$ cat src/rtl/switch_box_cfg.sv
`default_nettype none
// ============================================================================
//  switch_box_cfg : run-time configurable routing switch box with shadow /
//  active configuration banks and a break-before-make commit sequence.
//  Revision: 1.0
// ============================================================================
module switch_box_cfg #(
    parameter int TB_W      = 5,
    parameter int LR_W      = 4,
    parameter int IDX_W     = 3,
    parameter int ADDR_W    = 5,
    parameter int BLANK_CYC = 1
) (
    input  logic                 clk,
    input  logic                 rst_n,
    input  logic [TB_W-1:0]      top_i,
    input  logic [TB_W-1:0]      bot_i,
    input  logic [LR_W-1:0]      left_i,
    input  logic [LR_W-1:0]      right_i,
    output logic [TB_W-1:0]      top_o,
    output logic [TB_W-1:0]      top_oe,
    output logic [TB_W-1:0]      bot_o,
    output logic [TB_W-1:0]      bot_oe,
    output logic [LR_W-1:0]      left_o,
    output logic [LR_W-1:0]      left_oe,
    output logic [LR_W-1:0]      right_o,
    output logic [LR_W-1:0]      right_oe,
    input  logic                 cfg_valid,
    output logic                 cfg_ready,
    input  logic [ADDR_W-1:0]    cfg_addr,
    input  logic [IDX_W+2:0]     cfg_data,
    input  logic                 commit_req,
    output logic                 commit_done,
    output logic                 cfg_err,
    input  logic [ADDR_W-1:0]    cfg_rd_addr,
    output logic [IDX_W+2:0]     cfg_rd_data
);

    localparam int N_OUT  = 2*TB_W + 2*LR_W;
    localparam int DATA_W = 3 + IDX_W;
    localparam int EXT_W  = 2**IDX_W;
    localparam int CNT_W  = (BLANK_CYC > 1) ? $clog2(BLANK_CYC) : 1;

    // Bit k set when index k exists on that side; wider indices mean "off".
    localparam logic [EXT_W-1:0]  c_TB_MASK  = {EXT_W{1'b1}} >> (EXT_W - TB_W);
    localparam logic [EXT_W-1:0]  c_LR_MASK  = {EXT_W{1'b1}} >> (EXT_W - LR_W);
    localparam logic [ADDR_W:0]   c_N_OUT_X  = (ADDR_W+1)'(N_OUT);
    localparam logic [CNT_W-1:0]  c_CNT_LOAD = CNT_W'(BLANK_CYC - 1);

    typedef enum logic [1:0] {
        ST_IDLE  = 2'd0,
        ST_BLANK = 2'd1,
        ST_APPLY = 2'd2
    } state_t;

    state_t              r_state;
    logic [CNT_W-1:0]    r_cnt;
    logic                r_ready;
    logic                r_oe_en;
    logic                r_done;
    logic                r_err;
    logic [DATA_W-1:0]   r_shadow [N_OUT];
    logic [DATA_W-1:0]   r_active [N_OUT];
    logic [DATA_W-1:0]   r_rd_data;

    logic                w_wr_legal;
    logic                w_wr_en;
    logic                w_apply;
    logic [DATA_W-1:0]   w_rd_mux;
    logic [EXT_W-1:0]    w_top_x;
    logic [EXT_W-1:0]    w_bot_x;
    logic [EXT_W-1:0]    w_left_x;
    logic [EXT_W-1:0]    w_right_x;
    logic [N_OUT-1:0]    w_o_all;
    logic [N_OUT-1:0]    w_oe_all;

    assign w_wr_legal = ({1'b0, cfg_addr} < c_N_OUT_X);
    assign w_wr_en    = (r_state == ST_IDLE) && cfg_valid;
    assign w_apply    = (r_state == ST_APPLY);

    always_ff @(posedge clk or negedge rst_n) begin
        if (!rst_n) begin
            r_state <= ST_IDLE;
            r_cnt   <= '0;
            r_ready <= 1'b1;
            r_oe_en <= 1'b1;
            r_done  <= 1'b0;
            r_err   <= 1'b0;
        end else begin
            r_done <= 1'b0;
            r_err  <= 1'b0;
            case (r_state)
                ST_IDLE: begin
                    if (cfg_valid && !w_wr_legal) begin
                        r_err <= 1'b1;
                    end
                    if (commit_req) begin
                        r_state <= ST_BLANK;
                        r_cnt   <= c_CNT_LOAD;
                        r_ready <= 1'b0;
                        r_oe_en <= 1'b0;
                    end
                end
                ST_BLANK: begin
                    if (r_cnt == '0) begin
                        r_state <= ST_APPLY;
                    end else begin
                        r_cnt <= r_cnt - 1'b1;
                    end
                end
                ST_APPLY: begin
                    r_state <= ST_IDLE;
                    r_ready <= 1'b1;
                    r_oe_en <= 1'b1;
                    r_done  <= 1'b1;
                end
                default: begin
                    r_state <= ST_IDLE;
                    r_ready <= 1'b1;
                    r_oe_en <= 1'b1;
                end
            endcase
        end
    end

    // Illegal addresses match no entry, so those writes drop out naturally.
    always_ff @(posedge clk or negedge rst_n) begin
        if (!rst_n) begin
            for (int i = 0; i < N_OUT; i++) begin
                r_shadow[i] <= '0;
                r_active[i] <= '0;
            end
        end else begin
            for (int i = 0; i < N_OUT; i++) begin
                if (w_wr_en && (cfg_addr == ADDR_W'(i))) begin
                    r_shadow[i] <= cfg_data;
                end
                if (w_apply) begin
                    r_active[i] <= r_shadow[i];
                end
            end
        end
    end

    always_comb begin
        w_rd_mux = '0;
        for (int i = 0; i < N_OUT; i++) begin
            if (cfg_rd_addr == ADDR_W'(i)) begin
                w_rd_mux = r_active[i];
            end
        end
    end

    always_ff @(posedge clk or negedge rst_n) begin
        if (!rst_n) begin
            r_rd_data <= '0;
        end else begin
            r_rd_data <= w_rd_mux;
        end
    end

    assign w_top_x   = EXT_W'(top_i);
    assign w_bot_x   = EXT_W'(bot_i);
    assign w_left_x  = EXT_W'(left_i);
    assign w_right_x = EXT_W'(right_i);

    for (genvar p = 0; p < N_OUT; p++) begin : g_pin
        logic [2:0]       w_side;
        logic [IDX_W-1:0] w_idx;
        logic             w_hit;
        logic             w_val;

        assign w_side = r_active[p][2:0];
        assign w_idx  = r_active[p][DATA_W-1:3];

        always_comb begin
            w_hit = 1'b0;
            w_val = 1'b0;
            case (w_side)
                3'd1: begin
                    w_hit = c_TB_MASK[w_idx];
                    w_val = w_top_x[w_idx];
                end
                3'd2: begin
                    w_hit = c_LR_MASK[w_idx];
                    w_val = w_right_x[w_idx];
                end
                3'd3: begin
                    w_hit = c_TB_MASK[w_idx];
                    w_val = w_bot_x[w_idx];
                end
                3'd4: begin
                    w_hit = c_LR_MASK[w_idx];
                    w_val = w_left_x[w_idx];
                end
                default: begin
                    w_hit = 1'b0;
                    w_val = 1'b0;
                end
            endcase
        end

        assign w_o_all[p]  = w_hit & w_val;
        assign w_oe_all[p] = w_hit;
    end

    assign top_o    = w_o_all[TB_W-1:0];
    assign bot_o    = w_o_all[2*TB_W-1:TB_W];
    assign left_o   = w_o_all[2*TB_W+LR_W-1:2*TB_W];
    assign right_o  = w_o_all[N_OUT-1:2*TB_W+LR_W];

    assign top_oe   = w_oe_all[TB_W-1:0]                 & {TB_W{r_oe_en}};
    assign bot_oe   = w_oe_all[2*TB_W-1:TB_W]            & {TB_W{r_oe_en}};
    assign left_oe  = w_oe_all[2*TB_W+LR_W-1:2*TB_W]     & {LR_W{r_oe_en}};
    assign right_oe = w_oe_all[N_OUT-1:2*TB_W+LR_W]      & {LR_W{r_oe_en}};

    assign cfg_ready   = r_ready;
    assign commit_done = r_done;
    assign cfg_err     = r_err;
    assign cfg_rd_data = r_rd_data;

endmodule
`default_nettype wire

$ cat config.mk
export PLATFORM = asap7
export DESIGN_NAME = switch_box_cfg
export DESIGN_NICKNAME = d
export VERILOG_FILES = /design/src/rtl/switch_box_cfg.sv
export SDC_FILE = /design/constraint.sdc
export NUM_CORES = 1
export LEC_CHECK = 0
export BUFFER_PORTS_ARGS = -buffer_cell BUFx2_ASAP7_75t_R
export CAP_MARGIN = 15
export CORE_ASPECT_RATIO = 1.25
export CORE_MARGIN = 0.5
export CORE_UTILIZATION = 57
export CORNER = TC
export CTS_BUF_LIST = BUFx2_ASAP7_75t_R BUFx4_ASAP7_75t_R BUFx8_ASAP7_75t_R
export CTS_CLUSTER_DIAMETER = 5
export DETAILED_ROUTE_END_ITERATION = 8
export GPL_ROUTABILITY_DRIVEN = 0
export PLACE_DENSITY = 0.87
export SETUP_SLACK_MARGIN = 20.0
export SYNTH_ARGS = -nofsm -noshare
export SYNTH_HDL_FRONTEND = slang
export SYNTH_SLANG_ARGS = --single-unit
$ cat constraint.sdc
# times in ps, capacitances in fF
create_clock -name clk -period 342 [get_ports clk]
set_input_delay 68.4 -clock clk [delete_from_list [all_inputs] [get_ports clk]]
set_output_delay 68.4 -clock clk [all_outputs]
set_load 1 [all_outputs]
==> results of run 1 <==
[routing by layer]
| layer | routed length, um | up-vias | track usage (%) |
|---|---|---|---|
| M4 | 1031 | 269 | 3.742 |
| M1 | - | 6623 | - |
| M5 | 230 | 2 | 4.192 |
| M3 | 3098 | 1947 | 35.74 |
| M2 | 1629 | 10090 | 37.42 |
| M6 | 2 | 0 | 0 |
| M7 | 0 | - | 0 |
[final timing paths]
| path | start | to | cells past startpoint |
|---|---|---|---|
| setup / recovery | g_pin[15].w_idx[0] | right_o[1] | 8 |
| hold / removal | rst_n | r_shadow[101] | 2 |
| setup reg to reg | r_state[0] | g_pin[4].w_idx[1] | 6 |
| hold reg to reg | r_shadow[23] | g_pin[14].w_idx[2] | 2 |
| max in group asynchronous | rst_n | r_shadow[38] | 3 |
| min in group clk | cfg_addr[4] | cfg_err | 2 |
[synthesized netlist by cell type, types with 3 or more instances]
| master | instances |
|---|---|
| AND2x2_ASAP7_75t_R | 84 |
| AND3x1_ASAP7_75t_R | 54 |
| AND4x1_ASAP7_75t_R | 38 |
| AND5x1_ASAP7_75t_R | 3 |
| AO211x2_ASAP7_75t_R | 3 |
| AO21x1_ASAP7_75t_R | 194 |
| AO221x1_ASAP7_75t_R | 13 |
| AO32x1_ASAP7_75t_R | 11 |
| AOI21x1_ASAP7_75t_R | 10 |
| AOI22x1_ASAP7_75t_R | 5 |
| BUFx2_ASAP7_75t_R | 121 |
| BUFx3_ASAP7_75t_R | 9 |
| DFFASRHQNx1_ASAP7_75t_R | 227 |
| INVx1_ASAP7_75t_R | 146 |
| NAND2x1_ASAP7_75t_R | 263 |
| NOR2x1_ASAP7_75t_R | 76 |
| OA211x2_ASAP7_75t_R | 128 |
| OA21x2_ASAP7_75t_R | 186 |
| OA222x2_ASAP7_75t_R | 6 |
| OA22x2_ASAP7_75t_R | 9 |
| OA33x2_ASAP7_75t_R | 7 |
| OAI21x1_ASAP7_75t_R | 15 |
| OR2x2_ASAP7_75t_R | 13 |
| OR3x1_ASAP7_75t_R | 31 |
| OR4x1_ASAP7_75t_R | 40 |
| OR5x1_ASAP7_75t_R | 11 |
| XNOR2x2_ASAP7_75t_R | 3 |
[per-stage QoR]
stage	util, %	std cells	cell area (um^2)	hold WS [ps]	TNS (ps)
floorplan	-	1947	231.9	41.73	0
global placement	64.15	2186	246.2	58.27	-69.05
detailed placement	64.15	2186	246.2	62.11	-76.69
CTS	68.35	2308	262.3	3.942	-1475
global route	68.80	2322	264.1	-0.1127	-1789
finish	68.80	2322	264.1	-0.3633	-1485
[power by group through the flow]
stage	Sequential, mW	Combinational (mW)	Clock [mW]
after floorplan	1.31	1.17	0
after global placement	1.35	1.38	0
after detailed placement	1.36	1.41	0
after CTS	1.31	1.61	0.677
after global routing	1.33	1.72	0.704
final	1.32	1.67	0.678
[registers in the layout (all words and copies together), names as in the netlist]
signal        flops
r_shadow        108
g_pin.w_idx      54
g_pin.w_side     54
cfg_rd_data       6
r_state           2
cfg_err           1
commit_done       1
r_oe_en           1
[area by class of cell]
type / count / area [um^2] / area share, %
clock buffers: 43 / 6.707 / 2.540
flip-flops and latches: 227 / 86.05 / 32.59
repair buffers: 294 / 29.19 / 11.05
tie cells: 227 / 9.929 / 3.760
inverters: 148 / 6.809 / 2.578
well taps: 162 / 4.724 / 1.789
multi-input cells: 1213 / 119.7 / 45.33
clock inverters: 8 / 0.9477 / 0.3589
[cell families after synthesis]
kind of cell | Yosys count
xor+xnor | 5
flops | 227
simple gates | 618
other cells | 1
buf+inv | 280
compound gates | 590
[what timing repair did]
| item | 4_1_cts | 5_1_grt |
|---|---|---|
| hold endpoints to repair | 56 | 0 |
| setup buffers | 61 | 14 |
| cloned | 8 | 0 |
| hold buffers | 2 | 0 |
| resized for setup | 84 | 16 |
| endpoints found under the setup margin | 52 | 49 |
| pin swaps | 54 | 18 |
==> run_results.csv, run 1 <==
group,metric,value,unit
status,run_status,"finished, violations left",
status,violations,"negative hold slack, negative setup slack",
sta,setup_repair_after_global_routing_missed_its_margin,"true",
clock_tree,max-clock-path-buffers,3,
synth,synth_largest_type_area_fraction,38.85,%
placement,port-buffer-count,82,
finish,antennaDiodeCount,0,
sta,final_critical_path_setup_slack,-85.30,ps
synth,syn_inst,1721,
synth,synth_cell_types,39,
critical_path,cp.buffers_inverters,3,
sta,final_hold_viol_count,2,
critical_path,path_cells,"BUFx6f > NAND2x1 > OA211x2 > INVx1 > OA211x2 > OA33x2 > AO21x1 > BUFx3",
critical_path,worst_path_max_delay_cell,"DFFASRHQNx1_ASAP7_75t_R",
placement,dp_worst_setup_slack,-10.96,ps
synth,synth-warning-count,1,
finish,mostFrequentLayoutCells,"NAND2x1_ASAP7_75t_R (257), DFFASRHQNx1_ASAP7_75t_R (227), TIEHIx1_ASAP7_75t_R (227)",
finish,n_fill_cell,1784,
synth,asyncSetResetFlopFracSynth,100.0,%
synth,synth_compound_area_share,28.12,%
die,pin_count,83,
finish,drive_gt1_share,38.06,%
critical_path,reg2reg_setup_slack,29,ps
critical_path,startpoint_type,"flip-flop",
finish,syn_to_final_growth,19.21,%
critical_path,critical_path_required,274,ps
power_and_ir_drop,fin_total_pwr,3.665,mW
global_routing,grt_start_max_net_pins,65,
sta,finalMaxSlewViolations,0,
critical_path,arrival,359,ps
synth,ys_seq_area_share,38.85,%
clock_tree,clkLatencyLatePin,87,ps
power_and_ir_drop,p_leak,225.3,nW
finish,final_net_count,2177,
power_and_ir_drop,p_seq_share,36.0,%
flow_run,maxCapViolCount,0,
synth,primary_ff_master_synth,"DFFASRHQNx1_ASAP7_75t_R",
route,vias_per_cell,8.152,
power_and_ir_drop,pwr-share-comb,45.5,%
critical_path,worst_setup_path_end_kind,"output port",
synth,synthAdderAreaFrac,0,%
critical_path,criticalPathCategory,"reg2out",
synth,yosys.area_share.simple,25.20,%
min_path,min_path_type,"in2async",
critical_path,critical-path-top-delay-family,"compound AO/OA/AOI/OAI gates",
synth,post_synth_instance_area,221.5,um^2
sta,worst_slew_pin_slew,164.8,ps
route,drc_errors,0,
global_routing,grt.total_usage,16.58,%
global_routing,overflow,0,
sta,worst_hold_margin,-0.3633,ps
synth,synth_comb_area_leader,"compound AO/OA/AOI/OAI gates",
power_and_ir_drop,internal_power,2.359,mW
sta,relative_slew_margins,48.50,%
route,detail-route-antenna-nets,0,
die,floorplan.die.height,23.04,um
clock_tree,htreeDepth,1,
clock_tree,cts-root-buf,"BUFx8_ASAP7_75t_R",
die,die_width,18.63,um
synth,ys_ff_latch,227,
finish,final_common_cell,"NAND2x1_ASAP7_75t_R",
sta,final_min_period_over_clock_period,124.9,%
die,die_area,429.3,um^2
power_and_ir_drop,pwr_density_cell,13880,nW/um^2
clock_tree,tritoncts.num_buffers,28,
sta,fin_crit,427.3,ps
synth,yosys.area_share.xor_xnor,0.3620,%
critical_path,critical-path-max-stage-delay,77,ps
synth,synth.area.top_cells,"DFFASRHQNx1_ASAP7_75t_R (39%), NAND2x1_ASAP7_75t_R (10%), OA21x2_ASAP7_75t_R (8.6%)",
sta,setup_viol,34,
power_and_ir_drop,swShare,35.64,%
global_routing,grt_pass1_vias,16280,
synth,postSynthAreaPerCell,0.1287,um^2
clock_tree,clock_sink_count,227,
critical_path,timing.critical_path.fanout_max,5,
sta,worst_clock_skew,7.310,ps
route,via_count,18930,
critical_path,crit_path_frequent_cell,"OA211x2_ASAP7_75t_R",
power_and_ir_drop,power.share.clock,18.5,%
route,dr.first_iter.drc_count,727,
synth,synth_area_leader_cell,"DFFASRHQNx1_ASAP7_75t_R",
power_and_ir_drop,power.net_switching,1.306,mW
route,routed_wire_length_per_instance,2.580,um
clock_tree,tritoncts_clock_tree,"built",
global_routing,wire_length_of_the_first_global_routing_pass,8942,um
clock_tree,post_cts_clock_slew_at_the_launch_and_capture_registers_of_the_worst_setup_and_hold_paths,16,ps
die,design.core.area,383.8,um^2
sta,clock.fmax,2340,MHz
route,route.final.wire_length,5991,um
die,std_cell_rows,81,
power_and_ir_drop,irDropWorstVdd,6607,uV
route,detailedRoute.firstPassIterationCount,4,
placement,dp_hpwl,4244,um
die,initial_cell_density_of_the_core,57.71,%
No activity file was read; power rests on OpenSTA's default activity.
==> run 2: changes to the inputs <==
BUFFER_PORTS_ARGS = default   (was -buffer_cell BUFx2_ASAP7_75t_R)
CORE_UTILIZATION = 59   (was 57)
DONT_BUFFER_PORTS = 1   (was default)
==> run_results.csv, run 2 (synthesized netlist as in run 1, its figures left out) <==
group,metric,value,unit
status,run_status,"finished, violations left",
status,violations,"negative setup slack",
die,floorplan.die.height,22.66,um
finish,antennaDiodeCount,0,
sta,final_hold_viol_count,0,
clock_tree,htreeDepth,2,
clock_tree,post_cts_clock_slew_at_the_launch_and_capture_registers_of_the_worst_setup_and_hold_paths,16,ps
clock_tree,tritoncts_clock_tree,"built",
critical_path,startpoint_type,"flip-flop",
placement,dp_worst_setup_slack,6.786,ps
global_routing,grt.total_usage,16.68,%
route,routed_wire_length_per_instance,2.696,um
critical_path,arrival,334,ps
die,initial_cell_density_of_the_core,59.35,%
clock_tree,cts-root-buf,"BUFx8_ASAP7_75t_R",
finish,number_of_flip_flops_in_the_largest_register,108,
sta,relative_slew_margins,11.47,%
die,std_cell_rows,80,
clock_tree,tritoncts.num_buffers,36,
critical_path,critical-path-top-delay-family,"compound AO/OA/AOI/OAI gates",
route,dr.first_iter.drc_count,673,
finish,syn_to_final_growth,14.20,%
clock_tree,max-clock-path-buffers,3,
route,route.final.wire_length,5916,um
sta,fin_crit,402.8,ps
min_path,min_path_type,"in2reg",
sta,worst_clock_skew,6.923,ps
finish,fin_cells,2194,
sta,setup_viol,20,
finish,n_fill_cell,1733,
route,routed.top_layer,"M6",
flow_run,maxCapViolCount,0,
critical_path,worst_setup_path_end_kind,"output port",
route,dr_wl_m4,1058,um
route,vias_per_cell,8.403,
placement,dpl_cells,2023,
sta,final_critical_path_setup_slack,-60.82,ps
sta,worst_hold_margin,5.216,ps
power_and_ir_drop,pwr_density_cell,14450,nW/um^2
finish,final_common_cell,"NAND2x1_ASAP7_75t_R",
clock_tree,clock_sink_count,227,
sta,final_min_period_over_clock_period,117.8,%
placement,dp_hpwl,3893,um
route,detail-route-antenna-nets,0,
placement,port-buffer-count,0,
power_and_ir_drop,p_leak,206.6,nW
critical_path,critical_path_required,274,ps
die,design.core.area,373.2,um^2
die,die_width,18.33,um
critical_path,path_cells,"BUFx6f > NAND2x1 > OA211x2 > OR4x1 > AO21x1 > AOI21x1 > AO21x1",
critical_path,timing.critical_path.fanout_max,8,
global_routing,grt_pass1_vias,15720,
critical_path,worst_path_max_delay_cell,"DFFASRHQNx1_ASAP7_75t_R",
sta,worst_slew_pin_slew,283.3,ps
sta,setup_repair_after_global_routing_missed_its_margin,"true",
finish,final_net_count,2045,
die,die_area,415.4,um^2
global_routing,grt_start_max_net_pins,228,
finish,mostFrequentLayoutCells,"NAND2x1_ASAP7_75t_R (260), DFFASRHQNx1_ASAP7_75t_R (227), TIEHIx1_ASAP7_75t_R (227)",
sta,clock.fmax,2482,MHz
global_routing,overflow,0,
route,via_count,18440,
critical_path,criticalPathCategory,"reg2out",
route,routed-wl-m3,2970,um
route,detailedRoute.firstPassIterationCount,4,
route,drc_errors,0,
global_routing,wire_length_of_the_first_global_routing_pass,8607,um
clock_tree,clkLatencyLatePin,84,ps
route,routed_m2_length,1544,um
critical_path,crit_path_frequent_cell,"AO21x1_ASAP7_75t_R",
finish,top_register,"r_shadow",
die,pin_count,83,
critical_path,critical-path-max-stage-delay,76,ps
power_and_ir_drop,irDropWorstVdd,5612,uV
sta,finalMaxSlewViolations,0,
critical_path,cp.buffers_inverters,1,
finish,drive_gt1_share,33.78,%
-- run 2: final timing paths --
check / start / to / slack, ps / depth (start not counted)
max in group asynchronous: rst_n / r_shadow[87] / 229 / 2
min: cfg_valid / cfg_err / 5 / 2
max: g_pin[17].w_idx[0] / right_o[3] / -61 / 7
max reg2reg: r_state[1] / g_pin[16].w_side[1] / 26 / 6
min reg2reg: r_oe_en / r_oe_en / 60 / 1
min in group asynchronous: rst_n / g_pin[11].w_side[0] / 13 / 2
-- run 2: through the flow --
step           power (mW)  cell area, um^2  util [%]  TNS, ps
2_1_floorplan       2.481            231.9         -        0
3_3_place_gp        2.587            231.0     61.90        0
3_5_place_dp        2.615            231.0     61.90        0
4_1_cts             3.561            250.3     67.07   -828.8
5_1_grt             3.740            253.0     67.78    -1036
6_report            3.655            253.0     67.78   -882.4
-- run 2: cell type report --
| class | count | area, um^2 | share of cell area (%) |
|---|---|---|---|
| Multi-Input combinational cell | 1213 | 119.4 | 47.20 |
| Sequential cell | 227 | 86.05 | 34.02 |
| Timing Repair Buffer | 154 | 15.99 | 6.322 |
| Tie cell | 227 | 9.929 | 3.925 |
| Clock buffer | 46 | 7.334 | 2.899 |
| Inverter | 148 | 6.692 | 2.645 |
| Tap cell | 160 | 4.666 | 1.844 |
| Clock inverter | 19 | 2.916 | 1.153 |
-- run 2: routing by layer --
metal,track usage [%],vias to the layer above
M1,-,6365
M2,35.23,9710
M3,36.07,1995
M4,4.892,359
M5,5.496,8
M6,0.01514,0
M7,0.05454,-
-- run 2: report_power, final --
part	internal [mW]	leakage [nW]	switching (mW)
Clock	0.437	12.0	0.356
Sequential	1.08	44.4	0.247
Combinational	0.836	150	0.698
Total	2.35	207	1.30
-- run 2: timing repair --
item,4_1_cts,5_1_grt
setup endpoints to repair,66,61
setup buffers,77,15
pin swaps,43,19
endpoints found under the hold margin,336,104
gates cloned,1,0
hold buffers,9,3
resized for setup,35,14
==> run 3: changes to the inputs <==
--- a/config.mk
+++ b/config.mk
@@ -8,5 +8,5 @@
 export CAP_MARGIN = 15
 export CORE_ASPECT_RATIO = 1.25
-export CORE_MARGIN = 0.5
+export CORE_MARGIN = 1
 export CORE_UTILIZATION = 59
 export CORNER = TC
@@ -16,4 +16,5 @@
 export DONT_BUFFER_PORTS = 1
 export GPL_ROUTABILITY_DRIVEN = 0
+export GPL_TIMING_DRIVEN = 0
 export PLACE_DENSITY = 0.87
 export SETUP_SLACK_MARGIN = 20.0
==> constraint.sdc (replaced) <==
# times in ps, capacitances in fF
create_clock -name clk -period 342 [get_ports clk]
set_input_delay 68.4 -clock clk [delete_from_list [all_inputs] [get_ports clk]]
set_output_delay 68.4 -clock clk [all_outputs]
set_load 5 [all_outputs]
==> run_results.csv, run 3 (synthesized netlist as in run 1, its figures left out) <==
group,metric,value,unit
status,run_status,"finished, violations left",
status,violations,"negative setup slack",
global_routing,grt.total_usage,17.08,%
critical_path,worst_path_max_delay_cell,"DFFASRHQNx1_ASAP7_75t_R",
power_and_ir_drop,pwr_density_cell,14550,nW/um^2
die,floorplan.die.height,23.66,um
sta,setup_tns,-1126,ps
die,initial_cell_density_of_the_core,60.10,%
sta,worst_hold_margin,5.952,ps
finish,n_fill_cell,1683,
route,drc_errors,0,
sta,fin_crit,411.3,ps
die,std_cell_rows,79,
flow_run,maxCapViolCount,0,
clock_tree,tritoncts_clock_tree,"built",
sta,final_min_period_over_clock_period,120.3,%
route,dr.first_iter.drc_count,704,
clock_tree,clkLatencyLatePin,83,ps
die,design.core.area,368.6,um^2
route,routed_wire_length_per_instance,2.908,um
sta,finalMaxSlewViolations,0,
sta,clock.fmax,2432,MHz
sta,setup_viol,26,
die,die_width,19.33,um
clock_tree,htreeDepth,2,
die,pin_count,83,
route,route.final.wire_length,6610,um
finish,fin_cells,2273,
clock_tree,clock_sink_count,227,
global_routing,grt_pass1_vias,16380,
sta,worst_clock_skew,5.002,ps
finish,syn_to_final_growth,18.10,%
sta,final_hold_viol_count,0,
route,detailedRoute.firstPassIterationCount,6,
global_routing,grt_start_max_net_pins,228,
finish,final_net_count,2128,
sta,worst_slew_pin_slew,313.3,ps
finish,top_register,"r_shadow",
critical_path,arrival,343,ps
clock_tree,post_cts_clock_slew_at_the_launch_and_capture_registers_of_the_worst_setup_and_hold_paths,15,ps
power_and_ir_drop,p_leak,221.0,nW
clock_tree,max-clock-path-buffers,3,
sta,relative_slew_margins,2.090,%
route,via_count,19370,
critical_path,path_cells,"BUFx3 > NAND2x1 > OA211x2 > OR4x1 > AO21x1 > AOI21x1 > AO21x2",
finish,layout.core_utilization,70.98,%
min_path,min_path_type,"in2reg",
route,vias_per_cell,8.522,
die,die_area,457.4,um^2
clock_tree,cts-root-buf,"BUFx8_ASAP7_75t_R",
finish,number_of_flip_flops_in_the_largest_register,108,
placement,dp_hpwl,4591,um
sta,setup_repair_after_global_routing_missed_its_margin,"true",
critical_path,criticalPathCategory,"reg2out",
critical_path,worst_setup_path_end_kind,"output port",
placement,port-buffer-count,0,
route,detail-route-antenna-nets,0,
finish,drive_gt1_share,37.59,%
finish,mostFrequentLayoutCells,"NAND2x1_ASAP7_75t_R (258), DFFASRHQNx1_ASAP7_75t_R (227), TIEHIx1_ASAP7_75t_R (227)",
critical_path,timing.critical_path.fanout_max,5,
placement,dp_worst_setup_slack,-48.67,ps
critical_path,critical_path_required,274,ps
finish,antennaDiodeCount,0,
clock_tree,tritoncts.num_buffers,34,
power_and_ir_drop,irDropWorstVdd,6518,uV
finish,final_common_cell,"NAND2x1_ASAP7_75t_R",
global_routing,wire_length_of_the_first_global_routing_pass,9500,um
critical_path,critical-path-max-stage-delay,72,ps
global_routing,overflow,0,
critical_path,startpoint_type,"flip-flop",
placement,dpl_cells,2105,
sta,final_critical_path_setup_slack,-69.26,ps
[run 3: path summary, 6_finish.rpt]
path,end,depth (start not counted),slack (ps),start
min in group asynchronous,g_pin[6].w_side[1],2,15,rst_n
worst min register to register,r_oe_en,1,65,r_oe_en
max in group asynchronous,r_oe_en,2,196,rst_n
worst max register to register,g_pin[4].w_side[1],7,28,r_state[0]
worst min-delay path,r_state[0],2,6,commit_req
worst max-delay path,right_o[3],7,-69,g_pin[17].w_idx[0]
[run 3: repair_timing]
action                                  CTS  global route
hold buffers                              3             2
endpoints found under the hold margin   228            94
pin swaps                                50            31
setup buffers                            82            12
endpoints found under the setup margin  159           116
gates cloned                              6             1
resized for setup                       109            29
[run 3: per-stage QoR]
step	area, um^2	power, mW
2_1_floorplan	233.0	2.527
3_3_place_gp	237.7	2.696
3_5_place_dp	237.7	2.723
4_1_cts	258.7	3.696
5_1_grt	261.6	3.887
6_report	261.6	3.806
[run 3: where the power goes]
group          leakage (nW)  switching (mW)  total, mW  internal, mW
clock                  11.1           0.330      0.751         0.421
sequential             44.4           0.238       1.32          1.08
combinational           165           0.819       1.74         0.917
[run 3: cell type report]
cell class / instances / area [um^2] / share of cell area (%)
Tie cell: 227 / 9.929 / 3.795
Clock inverter: 14 / 1.881 / 0.7189
Inverter: 148 / 6.838 / 2.614
Multi-Input combinational cell: 1213 / 120.5 / 46.06
Sequential cell: 227 / 86.05 / 32.89
Clock buffer: 47 / 7.305 / 2.792
Timing Repair Buffer: 107 / 11.07 / 4.230
Buffer: 132 / 13.44 / 5.139
Tap cell: 158 / 4.607 / 1.761
[run 3: critical path: cells and delay by family, from the launching register on]
kind | cells | cell delay, ps
AOI/OAI and AO/OA | 4 | 106
DFF | 1 | 72
and+or+nand+nor | 2 | 49
buffers and inverters | 1 | 31
[run 3: routing by layer]
metal	vias to the layer above	track usage, %	routed length, um
M1	6529	-	-
M2	10140	36.85	1686
M3	2321	35.00	3225
M4	352	6.241	1311
M5	23	5.941	368
M6	5	0	13
M7	-	0.1348	6
